$ cat src/rtl/uart_frame_tx_pkg.sv
// Shared UART definitions: parity codes, transmitter FSM states and a parity helper.
// The receive side imports the same package so both ends agree on frame format.
package uart_frame_tx_pkg;

    localparam int PARITY_NONE = 0;
    localparam int PARITY_ODD  = 1;
    localparam int PARITY_EVEN = 2;

    typedef enum logic [2:0] {
        ST_IDLE,
        ST_START,
        ST_DATA,
        ST_PARITY,
        ST_STOP
    } tx_state_t;

    // Upper bits of narrower words are zero-padded, which does not change the XOR.
    function automatic logic parity_bit(input logic [8:0] data, input int mode);
        return (mode == PARITY_ODD) ? ~^data : ^data;
    endfunction

endpackage

$ cat src/rtl/uart_frame_tx_fifo.sv
// First-word-fall-through synchronous FIFO with full flag and fill level.
// When full, a push is accepted only if a pop happens in the same cycle.
module sync_fifo #(
    parameter int WIDTH = 8,
    parameter int DEPTH = 16
) (
    input  logic                       i_clk,
    input  logic                       i_reset,
    input  logic                       i_push,
    input  logic [WIDTH-1:0]           i_data,
    input  logic                       i_pop,
    output logic [WIDTH-1:0]           o_head,
    output logic                       o_full,
    output logic [$clog2(DEPTH):0]     o_level
);
    localparam int AW = $clog2(DEPTH);
    localparam logic [AW:0] FULL_CNT = (AW+1)'(DEPTH);

    if ((DEPTH < 2) || ((DEPTH & (DEPTH - 1)) != 0)) begin : g_bad_depth
        $error("sync_fifo: DEPTH must be a power of 2 and >= 2");
    end

    logic [WIDTH-1:0] r_mem [DEPTH];
    logic [AW-1:0]    r_wr_ptr;
    logic [AW-1:0]    r_rd_ptr;
    logic [AW:0]      r_count;
    logic             w_full;
    logic             w_do_pop;
    logic             w_do_push;

    assign w_full    = (r_count == FULL_CNT);
    assign w_do_pop  = i_pop && (r_count != '0);
    assign w_do_push = i_push && (!w_full || w_do_pop);

    always_ff @(posedge i_clk) begin
        if (w_do_push) begin
            r_mem[r_wr_ptr] <= i_data;
        end
    end

    always_ff @(posedge i_clk) begin
        if (i_reset) begin
            r_wr_ptr <= '0;
            r_rd_ptr <= '0;
            r_count  <= '0;
        end else begin
            if (w_do_push) r_wr_ptr <= r_wr_ptr + AW'(1);
            if (w_do_pop)  r_rd_ptr <= r_rd_ptr + AW'(1);
            case ({w_do_push, w_do_pop})
                2'b10:   r_count <= r_count + (AW+1)'(1);
                2'b01:   r_count <= r_count - (AW+1)'(1);
                default: r_count <= r_count;
            endcase
        end
    end

    assign o_head  = r_mem[r_rd_ptr];
    assign o_full  = w_full;
    assign o_level = r_count;

endmodule

$ cat src/rtl/uart_frame_tx.sv
// UART transmitter: FIFO-fed start/data/parity/stop framer, LSB first, idle-high line.
// Back-to-back frames start directly from the last stop cycle with no idle gap.
module uart_frame_tx
    import uart_frame_tx_pkg::*;
#(
    parameter int CLK_FREQ   = 100_000_000,
    parameter int BAUD       = 9600,
    parameter int DATA_BITS  = 8,
    parameter int PARITY     = 0,
    parameter int STOP_BITS  = 1,
    parameter int FIFO_DEPTH = 16
) (
    input  logic                          SystemClk,
    input  logic                          reset,
    input  logic                          wr_en,
    input  logic [DATA_BITS-1:0]          wr_data,
    output logic                          full,
    output logic [$clog2(FIFO_DEPTH):0]   level,
    output logic                          overflow,
    input  logic                          clr_ovf,
    output logic                          busy,
    output logic                          frame_done,
    output logic                          TX
);
    localparam int DIV = CLK_FREQ / BAUD;
    localparam int CW  = (DIV > 2) ? $clog2(DIV) : 1;
    localparam int LW  = $clog2(FIFO_DEPTH) + 1;

    if (PARITY < 0 || PARITY > 2 || (STOP_BITS != 1 && STOP_BITS != 2) || DIV < 2 ||
        DATA_BITS < 5 || DATA_BITS > 9) begin : g_bad_cfg
        $error("uart_frame_tx: illegal parameter combination");
    end

    tx_state_t            r_state;
    logic [CW-1:0]        r_cnt;
    logic [3:0]           r_bit_idx;
    logic [DATA_BITS-1:0] r_shift;
    logic                 r_par;
    logic                 r_tx;
    logic                 r_busy;
    logic                 r_done;
    logic                 r_overflow;

    logic [DATA_BITS-1:0] w_head;
    logic                 w_full;
    logic [LW-1:0]        w_level;
    logic                 w_bit_end;
    logic                 w_last_stop;
    logic                 w_pop;

    assign w_bit_end   = (r_cnt == CW'(DIV - 1));
    assign w_last_stop = (r_state == ST_STOP) && w_bit_end && (r_bit_idx == 4'(STOP_BITS - 1));
    assign w_pop       = (w_level != '0) && ((r_state == ST_IDLE) || w_last_stop);

    sync_fifo #(
        .WIDTH (DATA_BITS),
        .DEPTH (FIFO_DEPTH)
    ) u_fifo (
        .i_clk   (SystemClk),
        .i_reset (reset),
        .i_push  (wr_en),
        .i_data  (wr_data),
        .i_pop   (w_pop),
        .o_head  (w_head),
        .o_full  (w_full),
        .o_level (w_level)
    );

    // A write while full is only lost when no pop frees a slot in the same cycle.
    always_ff @(posedge SystemClk) begin
        if (reset) begin
            r_overflow <= 1'b0;
        end else begin
            r_overflow <= (r_overflow & ~clr_ovf) | (wr_en & w_full & ~w_pop);
        end
    end

    always_ff @(posedge SystemClk) begin
        if (reset) begin
            r_state   <= ST_IDLE;
            r_cnt     <= '0;
            r_bit_idx <= '0;
            r_shift   <= '0;
            r_par     <= 1'b0;
            r_tx      <= 1'b1;
            r_busy    <= 1'b0;
            r_done    <= 1'b0;
        end else begin
            r_done <= 1'b0;
            r_cnt  <= w_bit_end ? '0 : r_cnt + CW'(1);
            case (r_state)
                ST_IDLE: begin
                    r_cnt  <= '0;
                    r_tx   <= 1'b1;
                    r_busy <= 1'b0;
                    if (w_pop) begin
                        r_shift <= w_head;
                        r_par   <= parity_bit(9'(w_head), PARITY);
                        r_tx    <= 1'b0;
                        r_busy  <= 1'b1;
                        r_state <= ST_START;
                    end
                end
                ST_START: begin
                    if (w_bit_end) begin
                        r_bit_idx <= '0;
                        r_tx      <= r_shift[0];
                        r_state   <= ST_DATA;
                    end
                end
                ST_DATA: begin
                    if (w_bit_end) begin
                        if (r_bit_idx == 4'(DATA_BITS - 1)) begin
                            r_bit_idx <= '0;
                            if (PARITY != PARITY_NONE) begin
                                r_tx    <= r_par;
                                r_state <= ST_PARITY;
                            end else begin
                                r_tx    <= 1'b1;
                                r_state <= ST_STOP;
                            end
                        end else begin
                            r_bit_idx <= r_bit_idx + 4'd1;
                            r_shift   <= r_shift >> 1;
                            r_tx      <= r_shift[1];
                        end
                    end
                end
                ST_PARITY: begin
                    if (w_bit_end) begin
                        r_bit_idx <= '0;
                        r_tx      <= 1'b1;
                        r_state   <= ST_STOP;
                    end
                end
                ST_STOP: begin
                    if (w_last_stop) begin
                        r_done <= 1'b1;
                        if (w_pop) begin
                            r_shift <= w_head;
                            r_par   <= parity_bit(9'(w_head), PARITY);
                            r_tx    <= 1'b0;
                            r_state <= ST_START;
                        end else begin
                            r_tx    <= 1'b1;
                            r_busy  <= 1'b0;
                            r_state <= ST_IDLE;
                        end
                    end else if (w_bit_end) begin
                        r_bit_idx <= r_bit_idx + 4'd1;
                    end
                end
                default: begin
                    r_tx    <= 1'b1;
                    r_busy  <= 1'b0;
                    r_state <= ST_IDLE;
                end
            endcase
        end
    end

    assign full       = w_full;
    assign level      = w_level;
    assign overflow   = r_overflow;
    assign busy       = r_busy;
    assign frame_done = r_done;
    assign TX         = r_tx;

endmodule

$ cat config.mk
export PLATFORM = ihp-sg13g2
export DESIGN_NAME = uart_frame_tx
export DESIGN_NICKNAME = d
export VERILOG_FILES = /design/src/rtl/uart_frame_tx_pkg.sv /design/src/rtl/uart_frame_tx_fifo.sv /design/src/rtl/uart_frame_tx.sv
export SDC_FILE = /design/constraint.sdc
export NUM_CORES = 1
export LEC_CHECK = 0
export CAP_MARGIN = 10
export CORE_MARGIN = 24
export CORE_UTILIZATION = 25
export CTS_BUF_LIST = sg13g2_buf_8
export CTS_CLUSTER_SIZE = 5
export DETAILED_ROUTE_END_ITERATION = 10
export DONT_BUFFER_PORTS = 1
export PLACE_DENSITY = 0.5
export RECOVER_POWER = 25
export SLEW_MARGIN = 20
export SYNTH_ARGS = -nofsm -noshare
export SYNTH_HDL_FRONTEND = slang
export SYNTH_HIERARCHICAL = 1
export SYNTH_SLANG_ARGS = --single-unit
$ cat constraint.sdc
create_clock -name SystemClk -period 1.68 [get_ports SystemClk]
set_clock_uncertainty 0.05 [all_clocks]
set_input_delay 0.336 -clock SystemClk [delete_from_list [all_inputs] [get_ports SystemClk]]
set_output_delay 0.336 -clock SystemClk [all_outputs]
set_load 0.005 [all_outputs]
==> flow_summary.json, run 1 <==
{
  "initial_core_util_pct": 25.60,
  "status": "complete, but fails checks",
  "drt-total-wl_microns": 26840,
  "slowest_delay_ns": 0.18,
  "portBuffers": 0,
  "post_dp_cell_area_sq_mm": 0.01738,
  "power_density_mw_per_mm2": 659.1,
  "routabilityCongestion": 0.4694,
  "row_count": 65,
  "synth_area_sq_mm": 0.01582,
  "hp-class": "in2reg",
  "die-area_sq_mm": 0.08974,
  "tap_cells": 0,
  "final_max_slew_viol_count": 0,
  "num-fill-cells": 4020,
  "drv_fanout": 1,
  "slowest_stage": "dfrbpq_1",
  "cts_tree": "done",
  "synth_area_leaders": "dfrbpq_1, mux2_1, mux4_1",
  "grt_first_pass_wirelength_microns": 41580,
  "final_cell_area_sq_mm": 0.01885,
  "antenna_cells": 0,
  "pin_count": 22,
  "synth_ff_type": "dfrbpq_1",
  "cp.required_ns": 1.82,
  "first_pass_iters": 4,
  "wl_per_cell_microns": 28.16,
  "max_freq_mhz": 552.0,
  "post-dp-hpwl_microns": 18770,
  "fin_crit_ns": 1.812,
  "clock_latency_ns": 0.31,
  "tightest_slew_ns": 0.3873,
  "path_buf_inv": 4,
  "p_leak_nw": 2781,
  "drtIter0Drc": 138,
  "finalCritPeriodShare_pct": 107.8,
  "path_class": "reg2reg",
  "cp-start-kind": "flop",
  "slew_headroom_pct": 84.56,
  "cts_made_buffers": 49,
  "drc": 0,
  "drive_gt1_share_pct": 13.01,
  "antenna_found_initial": 0,
  "maxCapViolations": 0,
  "avgViaCountPerCell": 5.576,
  "yosysMostFrequentCell": "dfrbpq_1",
  "cts_max_path_buffers": 3,
  "core_area_sq_mm": 0.06180,
  "hold_violations": 0,
  "setup_viol": 114,
  "ys_seq_area_share_pct": 55.11,
  "path_delay_family": "simple AND/OR/NAND/NOR gates",
  "grt_pass1_vias": 5899,
  "utilization_pct": 30.50,
  "cts.sinks": 178,
  "cp-end-kind": "flop",
  "failed_checks": "max-fanout violations, negative setup slack",
  "num_vias": 5314,
  "grt_overflow": 0,
  "syn_to_final_growth_pct": 19.13,
  "synth_top_cell_by_area": "dfrbpq_1",
  "ys_ff_latch": 178,
  "yosysWarnings": 4,
  "crit_chain": "and4_1 -> nand4_1 -> buf_2 -> nor4_2 -> nor2_2 -> inv_2 -> nor2b_2 -> and2_2 -> nor4_2 -> buf_2 -> nand2_2 -> buf_8 -> mux2_1",
  "avgSynthCellArea_sq_um": 23.47,
  "ant_nets": 0,
  "synth_largest_type_area_fraction_pct": 55.11,
  "whs_ns": 0.03402,
  "clk_pin_slew_ns": 0.03,
  "fin_nets": 953,
  "dieWidth_microns": 299.6,
  "fin_ws_ns": -0.1317,
  "ys_top_cells_by_count": "dfrbpq_1, mux2_1, nand2_1",
  "grt_max_degree": 46,
  "cts_max_level": 5,
  "worst_ep_arrival_time_ns": 1.95,
  "syn_inst": 674,
  "postCtsHoldBufs": 0,
  "track_usage_pct": 4.055,
  "cts-root-buf": "buf_8",
  "synthDistinctLibCells": 37,
  "rsz0062_at_grt": "yes",
  "fin_tns_setup_ns": -7.700,
  "vdd_drop_max_v": 0.006015,
  "crit_fanout": 8,
  "die_y_microns": 299.6
}
-- final timing paths --
| check | startpoint | to | slack (ns) | cells after the start |
|---|---|---|---|---|
| worst max-delay path | r_cnt[3]$_SDFF_PP0_ | u_fifo/r_mem[8][6]$_DFFE_PP_ | -0.13 | 13 |
| worst min register to register | u_fifo/r_mem[4][6]$_DFFE_PP_ | u_fifo/r_mem[4][6]$_DFFE_PP_ | 0.26 | 1 |
| worst max register to register | r_cnt[3]$_SDFF_PP0_ | u_fifo/r_mem[8][6]$_DFFE_PP_ | -0.13 | 13 |
| worst min-delay path | reset | r_bit_idx[2]$_SDFFE_PP0P_ | 0.03 | 1 |
-- sequential cells by signal (all words and copies together), names as in the netlist, named ones only --
signal,cells
r_cnt,14
frame_done,1
u_fifo/r_wr_ptr,4
u_fifo/r_mem,128
u_fifo/o_level,5
overflow,1
TX,1
busy,1
u_fifo/r_rd_ptr,4
r_state,3
r_shift,8
r_bit_idx,4
-- through the flow --
step	power, mW	std cells	worst slack (ns)
finish	12.42	953	-0.1317
detailed placement	9.026	877	-0.1759
CTS	12.54	949	-0.1335
global route	12.98	953	-0.2755
floorplan	8.471	850	0.001447
global placement	9.027	877	-0.1677
-- power breakdown --
part	switching, mW	total [mW]	internal, mW
Clock	1.28	3.45	2.16
Combinational	0.981	2.14	1.16
Sequential	0.217	6.83	6.61
Total	2.48	12.4	9.94
-- cell usage in the layout (no fill, tap or decap), types with 4 or more instances in the layout --
master    instances
tiehi           178
dfrbpq_1        175
mux2_1          140
buf_1            63
buf_8            62
mux4_1           40
nor2_1           38
nand2_1          31
inv_1            23
a21oi_1          22
nand3_1          20
buf_2            19
o21ai_1          15
nor2b_1          14
xnor2_1          13
nand2_2          13
xor2_1           10
nand2b_1          8
buf_4             8
nor4_2            6
nand4_1           6
nor3_1            5
and2_1            5
nor3_2            4
nor4_1            4
-- logic make-up after synthesis --
kind of cell              Yosys count  share of synthesized area (%)
AOI/OAI and AO/OA                  45                          2.786
xor gates and xnor gates           23                          2.110
buffers and inverters              73                          4.197
DFF                               178                          55.11
muxes                             180                          25.69
other                               2                        0.09174
and+or+nand+nor                   173                          10.01
-- cell type report --
type,count,area [sq um],area share [%]
Tie cell,178,1292,6.854
Clock buffer,49,1156,6.132
Sequential cell,178,8725,46.29
Timing Repair Buffer,103,1052,5.583
Multi-Input combinational cell,421,6490,34.43
Inverter,10,56.25,0.2984
Clock inverter,14,76.20,0.4043
-- timing repair --
action | CTS | global route
endpoints found under the setup margin | 133 | 144
setup buffers | 25 | 5
pin swaps | 5 | 5
hold endpoints to repair | 0 | 0
resized for setup | 22 | 10
-- routing by layer --
layer   vias up  GRT usage [%]  routed length [microns]
Metal1     2942              -                        -
Metal2     2362          8.767                    13490
Metal3       10          7.532                    13290
Metal4        0              0                       53
Metal5        -              0                        0
No activity file was read; power rests on OpenSTA's default activity.
==> run 2: changes to the inputs <==
CORE_ASPECT_RATIO = 0.8   (was unset)
SYNTH_HIERARCHICAL = unset   (was 1)
==> run 2 against run 1 <==
Compared with the run above: the run ends with max-fanout violations unresolved; flip-flop and latch count unchanged; via count up 3.4%; sequential share of layout area up 0.21 points; cell area down 0.44%; synthesized cell count up 6.2%; register-to-register slack better by 0.25 ns; fmax up 16%; die area up 2.3%; worst hold slack better by 0.0048 ns; combinational power down 12%; synthesized area up 2.5%; largest cell class unchanged.
==> flow_summary.json, run 2 <==
{
  "cp-start-kind": "flop",
  "post_dp_cell_area_sq_mm": 0.01744,
  "largest_register": "u_fifo.r_mem",
  "largest_reg_flops": 128,
  "status": "complete, but fails checks",
  "utilization_pct": 29.56,
  "row_count": 59,
  "synth_ff_type": "dfrbpq_1",
  "max_freq_mhz": 638.9,
  "largestRegisters": "u_fifo.r_mem (128), r_cnt (14), r_shift (8)",
  "syn_to_final_growth_pct": 15.66,
  "drv_fanout": 1,
  "setup_viol": 0,
  "portBuffers": 0,
  "avgSynthCellArea_sq_um": 22.66,
  "pin_count": 22,
  "grt_max_degree": 42,
  "ys_ff_latch": 178,
  "die-area_sq_mm": 0.09181,
  "fin_tns_setup_ns": 0,
  "cp.required_ns": 1.82,
  "synthDistinctLibCells": 38,
  "grt_first_pass_wirelength_microns": 44420,
  "final-seq-area_sq_mm": 0.008725,
  "grt_pass1_vias": 6103,
  "avgViaCountPerCell": 5.726,
  "cts_made_buffers": 49,
  "yosysWarnings": 1,
  "first_pass_iters": 4,
  "synth_area_leaders": "dfrbpq_1, mux2_1, mux4_1",
  "maxCapViolations": 0,
  "most-common-layout-cells": "tiehi, dfrbpq_1, mux2_1",
  "ys_top_cells_by_count": "dfrbpq_1, mux2_1, nor2_1",
  "core_area_sq_mm": 0.06348,
  "finalCritPeriodShare_pct": 93.16,
  "antenna_cells": 0,
  "cts_tree": "done",
  "hold_violations": 0,
  "slew_headroom_pct": 86.64,
  "synth_largest_type_area_fraction_pct": 53.75,
  "routabilityCongestion": 0.4587,
  "initial_core_util_pct": 25.56,
  "cts.sinks": 178,
  "clock_latency_ns": 0.31,
  "hp-class": "in2reg",
  "post-dp-hpwl_microns": 20640,
  "dieWidth_microns": 332.8,
  "ant_nets": 0,
  "num_vias": 5497,
  "crit_fanout": 5,
  "num-fill-cells": 4160,
  "cts_max_level": 5,
  "yosysMostFrequentCell": "dfrbpq_1",
  "drive_gt1_share_pct": 11.88,
  "die_y_microns": 275.9,
  "synth_top_cell_by_area": "dfrbpq_1",
  "wl_per_cell_microns": 30.75,
  "placed_cells": 888,
  "synth_area_sq_mm": 0.01622,
  "drc": 0,
  "cts_max_path_buffers": 3,
  "tap_cells": 0,
  "track_usage_pct": 4.284,
  "multi_input_area_sq_mm": 0.006541,
  "total_power_mw": 11.99,
  "cts-root-buf": "buf_8",
  "path_class": "reg2reg",
  "drt-total-wl_microns": 29520,
  "worst_ep_arrival_time_ns": 1.71,
  "final_cells": 960,
  "power_density_mw_per_mm2": 638.7,
  "vdd_drop_max_v": 0.005655,
  "fin_crit_ns": 1.565,
  "final_max_slew_viol_count": 0,
  "cp-end-kind": "flop",
  "p_leak_nw": 2887,
  "clk_pin_slew_ns": 0.03,
  "fin_nets": 960,
  "tightest_slew_ns": 0.3350,
  "final_cell_area_sq_mm": 0.01876,
  "syn_inst": 716,
  "failed_checks": "max-fanout violations",
  "drtIter0Drc": 174,
  "ys_seq_area_share_pct": 53.75,
  "antenna_found_initial": 0,
  "grt_overflow": 0,
  "layout_commonest_cell": "tiehi"
}
## run 2: what timing repair did
action / in CTS / in global routing
endpoints found under the hold margin: 0 / 0
gates resized for setup: 0 / 7
hold buffers: 0 / 0
pin swaps: 2 / 8
setup endpoints to repair: 129 / 146
setup buffers: 3 / 6
## run 2: where the power goes
group	switching [mW]	internal, mW	total, mW
Combinational	0.900	0.993	1.89
Sequential	0.226	6.41	6.64
Clock	1.29	2.16	3.45
Total	2.41	9.57	12.0
## run 2: logic make-up (layout without fill, tap and decap cells)
kind of cell,count (synthesis),after routing,share of synthesized area [%]
multiplexers,179,179,23.46
AND/OR/NAND/NOR,181,181,10.89
other,1,178,0.04473
AO/OA/AOI/OAI,72,72,4.539
flip-flops,178,178,53.75
buffers and inverters,90,157,5.972
XOR/XNOR,15,15,1.342
## run 2: through the flow
step,hold slack (ns),setup WS (ns)
6_report,0.03886,0.1149
5_1_grt,0.03690,-0.002041
4_1_cts,0.04335,0.01535
3_5_place_dp,0.2440,-0.05848
3_3_place_gp,0.2424,-0.03864
2_1_floorplan,0.2309,0.1580
## run 2: critical path: stages (launching register included)
cell and delay, ns:
dfrbpq_2 0.20, and4_1 0.18, nand4_1 0.09, buf_1 0.12, nor3_2 0.10, buf_8 0.11, o21ai_1 0.17, nor2_2 0.15
buf_8 0.12, mux2_1 0.16
## run 2: routing by layer
| metal | global-route usage [%] | vias to the layer above | wire length (microns) |
|---|---|---|---|
| Metal5 | 0 | - | 0 |
| Metal1 | - | 3016 | - |
| Metal3 | 8.059 | 19 | 15100 |
| Metal2 | 9.142 | 2462 | 14340 |
| Metal4 | 0 | 0 | 71 |
## run 2: path summary, 6_finish.rpt
| check | depth (start not counted) | from | end | slack (ns) |
|---|---|---|---|---|
| min | 1 | reset | busy$_SDFFE_PP0P_ | 0.04 |
| max | 9 | r_cnt[0]$_SDFF_PP0_ | u_fifo.r_mem[6][0]$_DFFE_PP_ | 0.11 |
| min reg2reg | 1 | r_cnt[0]$_SDFF_PP0_ | r_cnt[0]$_SDFF_PP0_ | 0.23 |
| max reg2reg | 9 | r_cnt[0]$_SDFF_PP0_ | u_fifo.r_mem[6][0]$_DFFE_PP_ | 0.11 |
## run 2: cell type report
| cell class | count | share of cell area (%) |
|---|---|---|
| multi-input combinational | 447 | 34.86 |
| clock inverter | 14 | 0.4061 |
| inverter | 16 | 0.4641 |
| tie | 178 | 6.885 |
| clock buffer | 49 | 6.159 |
| sequential | 178 | 46.50 |
| timing repair buffer | 78 | 4.728 |
==> run 3: changes to the inputs <==
ABC_AREA = 1   (was unset)
clock period = 1.4 ns   (was 1.68 ns; I/O delays follow)
==> run 3 against run 2 <==
Compared with the run above: the run ends with max-fanout violations, negative setup slack unresolved; combinational power up 86%; setup slack got worse by 0.31 ns; register-to-register slack worse by 0.31 ns; via count grew 36%; critical path type unchanged; critical endpoint is now u_fifo.r_mem[1][7]$_DFFE_PP_; largest power group unchanged.
==> flow_summary.json, run 3 <==
{
  "grt_overflow": 0,
  "ys_seq_area_share_pct": 55.15,
  "p_leak_nw": 2656,
  "cp-end-kind": "flop",
  "tap_cells": 0,
  "slew_headroom_pct": 88.21,
  "seqPwrFrac_pct": 51.4,
  "synth_largest_type_area_fraction_pct": 55.15,
  "max_freq_mhz": 627.2,
  "vdd_drop_max_v": 0.02187,
  "layout_commonest_cell": "tiehi",
  "status": "complete, but fails checks",
  "wl_per_cell_microns": 22.71,
  "metal4WireLength_microns": 266,
  "setup_viol": 148,
  "crit_chain": "inv_1 -> nor3_1 -> nor2b_2 -> nand3_1 -> nand3_1 -> nand2_2 -> nor3_2 -> buf_2 -> nand2_2 -> buf_8 -> o21ai_1",
  "hp-class": "in2reg",
  "metal3_length_microns": 16220,
  "cts_max_level": 5,
  "drtIter0Drc": 232,
  "largest_register": "u_fifo.r_mem",
  "post_dp_cell_area_sq_mm": 0.01850,
  "final_max_slew_viol_count": 0,
  "clk_pin_slew_ns": 0.03,
  "rsz0062_at_grt": "yes",
  "ys_ff_latch": 178,
  "synth_area_leaders": "dfrbpq_1, o21ai_1, nand2_1",
  "slowest_stage": "dfrbpq_1",
  "drv_fanout": 1,
  "ys_top_cells_by_count": "dfrbpq_1, nand2_1, o21ai_1",
  "avgSynthCellArea_sq_um": 15.84,
  "r2r_setup_slack_ns": -0.19,
  "multi_input_area_sq_mm": 0.006327,
  "hold_violations": 0,
  "grt_first_pass_wirelength_microns": 49500,
  "synthMuxAreaShare_pct": 0.1148,
  "grt_max_degree": 17,
  "placed_cells": 1315,
  "dieWidth_microns": 329.2,
  "largestRegisters": "u_fifo.r_mem (128), r_cnt (14), r_shift (8)",
  "finalCritPeriodShare_pct": 113.9,
  "pin_count": 22,
  "fin_tns_setup_ns": -19.41,
  "yosys.area_share.simple_pct": 20.75,
  "antenna_cells": 0,
  "path_class": "reg2reg",
  "internal-power_mw": 11.95,
  "slowest_delay_ns": 0.18,
  "synth_xor_area_share_pct": 0.2754,
  "num_vias": 7485,
  "largest_reg_flops": 128,
  "syn_inst": 998,
  "maxCapViolations": 0,
  "p_clk_share_pct": 26.3,
  "r2r_cells": 11,
  "most-common-layout-cells": "tiehi, dfrbpq_1, o21ai_1",
  "cts-root-buf": "buf_8",
  "fin_crit_ns": 1.594,
  "fin_ws_ns": -0.1944,
  "whs_ns": 0.05704,
  "routabilityCongestion": 0.4696,
  "worst_ep_arrival_time_ns": 1.72,
  "crit_end": "u_fifo.r_mem[1][7]$_DFFE_PP_",
  "ant_nets": 0,
  "switching_share_pct": 23.95,
  "final_cells": 1416,
  "clock_latency_ns": 0.32,
  "cp-start-kind": "flop",
  "die_y_microns": 272.9,
  "post-dp-hpwl_microns": 23830,
  "initial_core_util_pct": 25.68,
  "r2r_end": "u_fifo.r_mem[1][7]$_DFFE_PP_",
  "die-area_sq_mm": 0.08984,
  "p_sw_mw": 3.764,
  "wl_metal2_microns": 15680,
  "antenna_found_initial": 0,
  "pwr-share-comb_pct": 22.4,
  "yosysMostFrequentCell": "dfrbpq_1",
  "synth_comb_area_leader": "simple AND/OR/NAND/NOR gates",
  "grt_pass1_vias": 7914,
  "synth_top_cell_by_area": "dfrbpq_1",
  "yosysWarnings": 1,
  "final-seq-area_sq_mm": 0.008725,
  "num-fill-cells": 4044,
  "cts_max_path_buffers": 3,
  "fin_nets": 1416,
  "synthDistinctLibCells": 29,
  "portBuffers": 0,
  "drc": 0,
  "synth_area_sq_mm": 0.01581,
  "crit_fanout": 6,
  "cp.required_ns": 1.53,
  "syn_to_final_growth_pct": 31.24,
  "row_count": 58,
  "drt-total-wl_microns": 32160,
  "avgViaCountPerCell": 5.286,
  "worstReg2RegStart": "r_cnt[11]$_SDFF_PP0_",
  "tightest_slew_ns": 0.2955,
  "core_area_sq_mm": 0.06156,
  "synth_compound_area_share_pct": 16.96,
  "drive_gt1_share_pct": 18.64,
  "power_density_mw_per_mm2": 757.6,
  "worstSetupStartpoint": "r_cnt[11]$_SDFF_PP0_",
  "cts_made_buffers": 49,
  "cts.sinks": 178,
  "track_usage_pct": 4.767,
  "failed_checks": "max-fanout violations, negative setup slack",
  "final_cell_area_sq_mm": 0.02075,
  "cts_tree": "done",
  "synth_ff_type": "dfrbpq_1",
  "first_pass_iters": 4
}
==> run 3: per-stage QoR <==
step | power, mW | util (%) | setup WS [ns]
after CTS | 15.51 | 32.71 | -0.2118
final | 15.72 | 33.70 | -0.1944
after global placement | 11.21 | 30.05 | -0.2147
after floorplan | 9.948 | - | -0.08437
after detailed placement | 11.22 | 30.05 | -0.2276
after global routing | 16.48 | 33.70 | -0.3799
==> run 3: per-layer routing <==
| metal | vias to the layer above | track usage (%) | share of wire (%) |
|---|---|---|---|
| Metal1 | 4112 | - | - |
| Metal2 | 3321 | 9.722 | 49 |
| Metal3 | 52 | 9.316 | 50 |
| Metal4 | 0 | 0 | 0.83 |
| Metal5 | - | 0 | 0 |
==> run 3: what timing repair did <==
action	CTS	global route
endpoints found under the setup margin	155	163
hold endpoints to repair	25	1
setup buffers	6	22
pin swaps	7	28
cloned	0	0
gates resized for setup	46	84
hold buffers	9	1
==> run 3: worst min-delay path by stage <==
stage | start | to | depth (start not counted)
2_1_floorplan | r_cnt[0]$_SDFF_PP0_ | r_cnt[0]$_SDFF_PP0_ | 1
3_3_place_gp | u_fifo.r_rd_ptr[3]$_SDFFE_PP0P_ | flop | 1
3_5_place_dp | u_fifo.r_rd_ptr[3]$_SDFFE_PP0P_ | flop | 1
4_1_cts | reset | r_bit_idx[0]$_SDFFE_PP0P_ | 2
5_1_grt | clr_ovf | overflow$_SDFF_PP0_ | 2
6_report | wr_en | overflow$_SDFF_PP0_ | 2
==> run 3: critical path: cells and delay by family (launching register included) <==
kind / cells / cell delay, ns
flip-flops: 1 / 0.18
AO/OA/AOI/OAI: 1 / 0.10
buffers and inverters: 3 / 0.31
AND/OR/NAND/NOR: 7 / 0.82
==> run 3: cell type report <==
class	count	area share, %
inverters	74	2.081
flip-flops and latches	178	42.05
tie cells	178	6.226
multi-input cells	684	30.49
clock inverters	14	0.3673
clock buffers	49	5.570
repair buffers	239	13.21
==> run 3: power by group through the flow <==
stage	Sequential (mW)	Clock [mW]	Combinational, mW
floorplan	8.04	0	1.90
global placement	8.11	0	3.09
detailed placement	8.12	0	3.10
CTS	8.07	4.21	3.23
global route	8.13	4.43	3.92
finish	8.07	4.13	3.52
==> run 3: cells by family after synthesis <==
family                 Yosys count
AO/OA/AOI/OAI                  283
XOR/XNOR                         3
buffers and inverters          135
flip-flops                     178
multiplexers                     1
other                            1
AND/OR/NAND/NOR                397
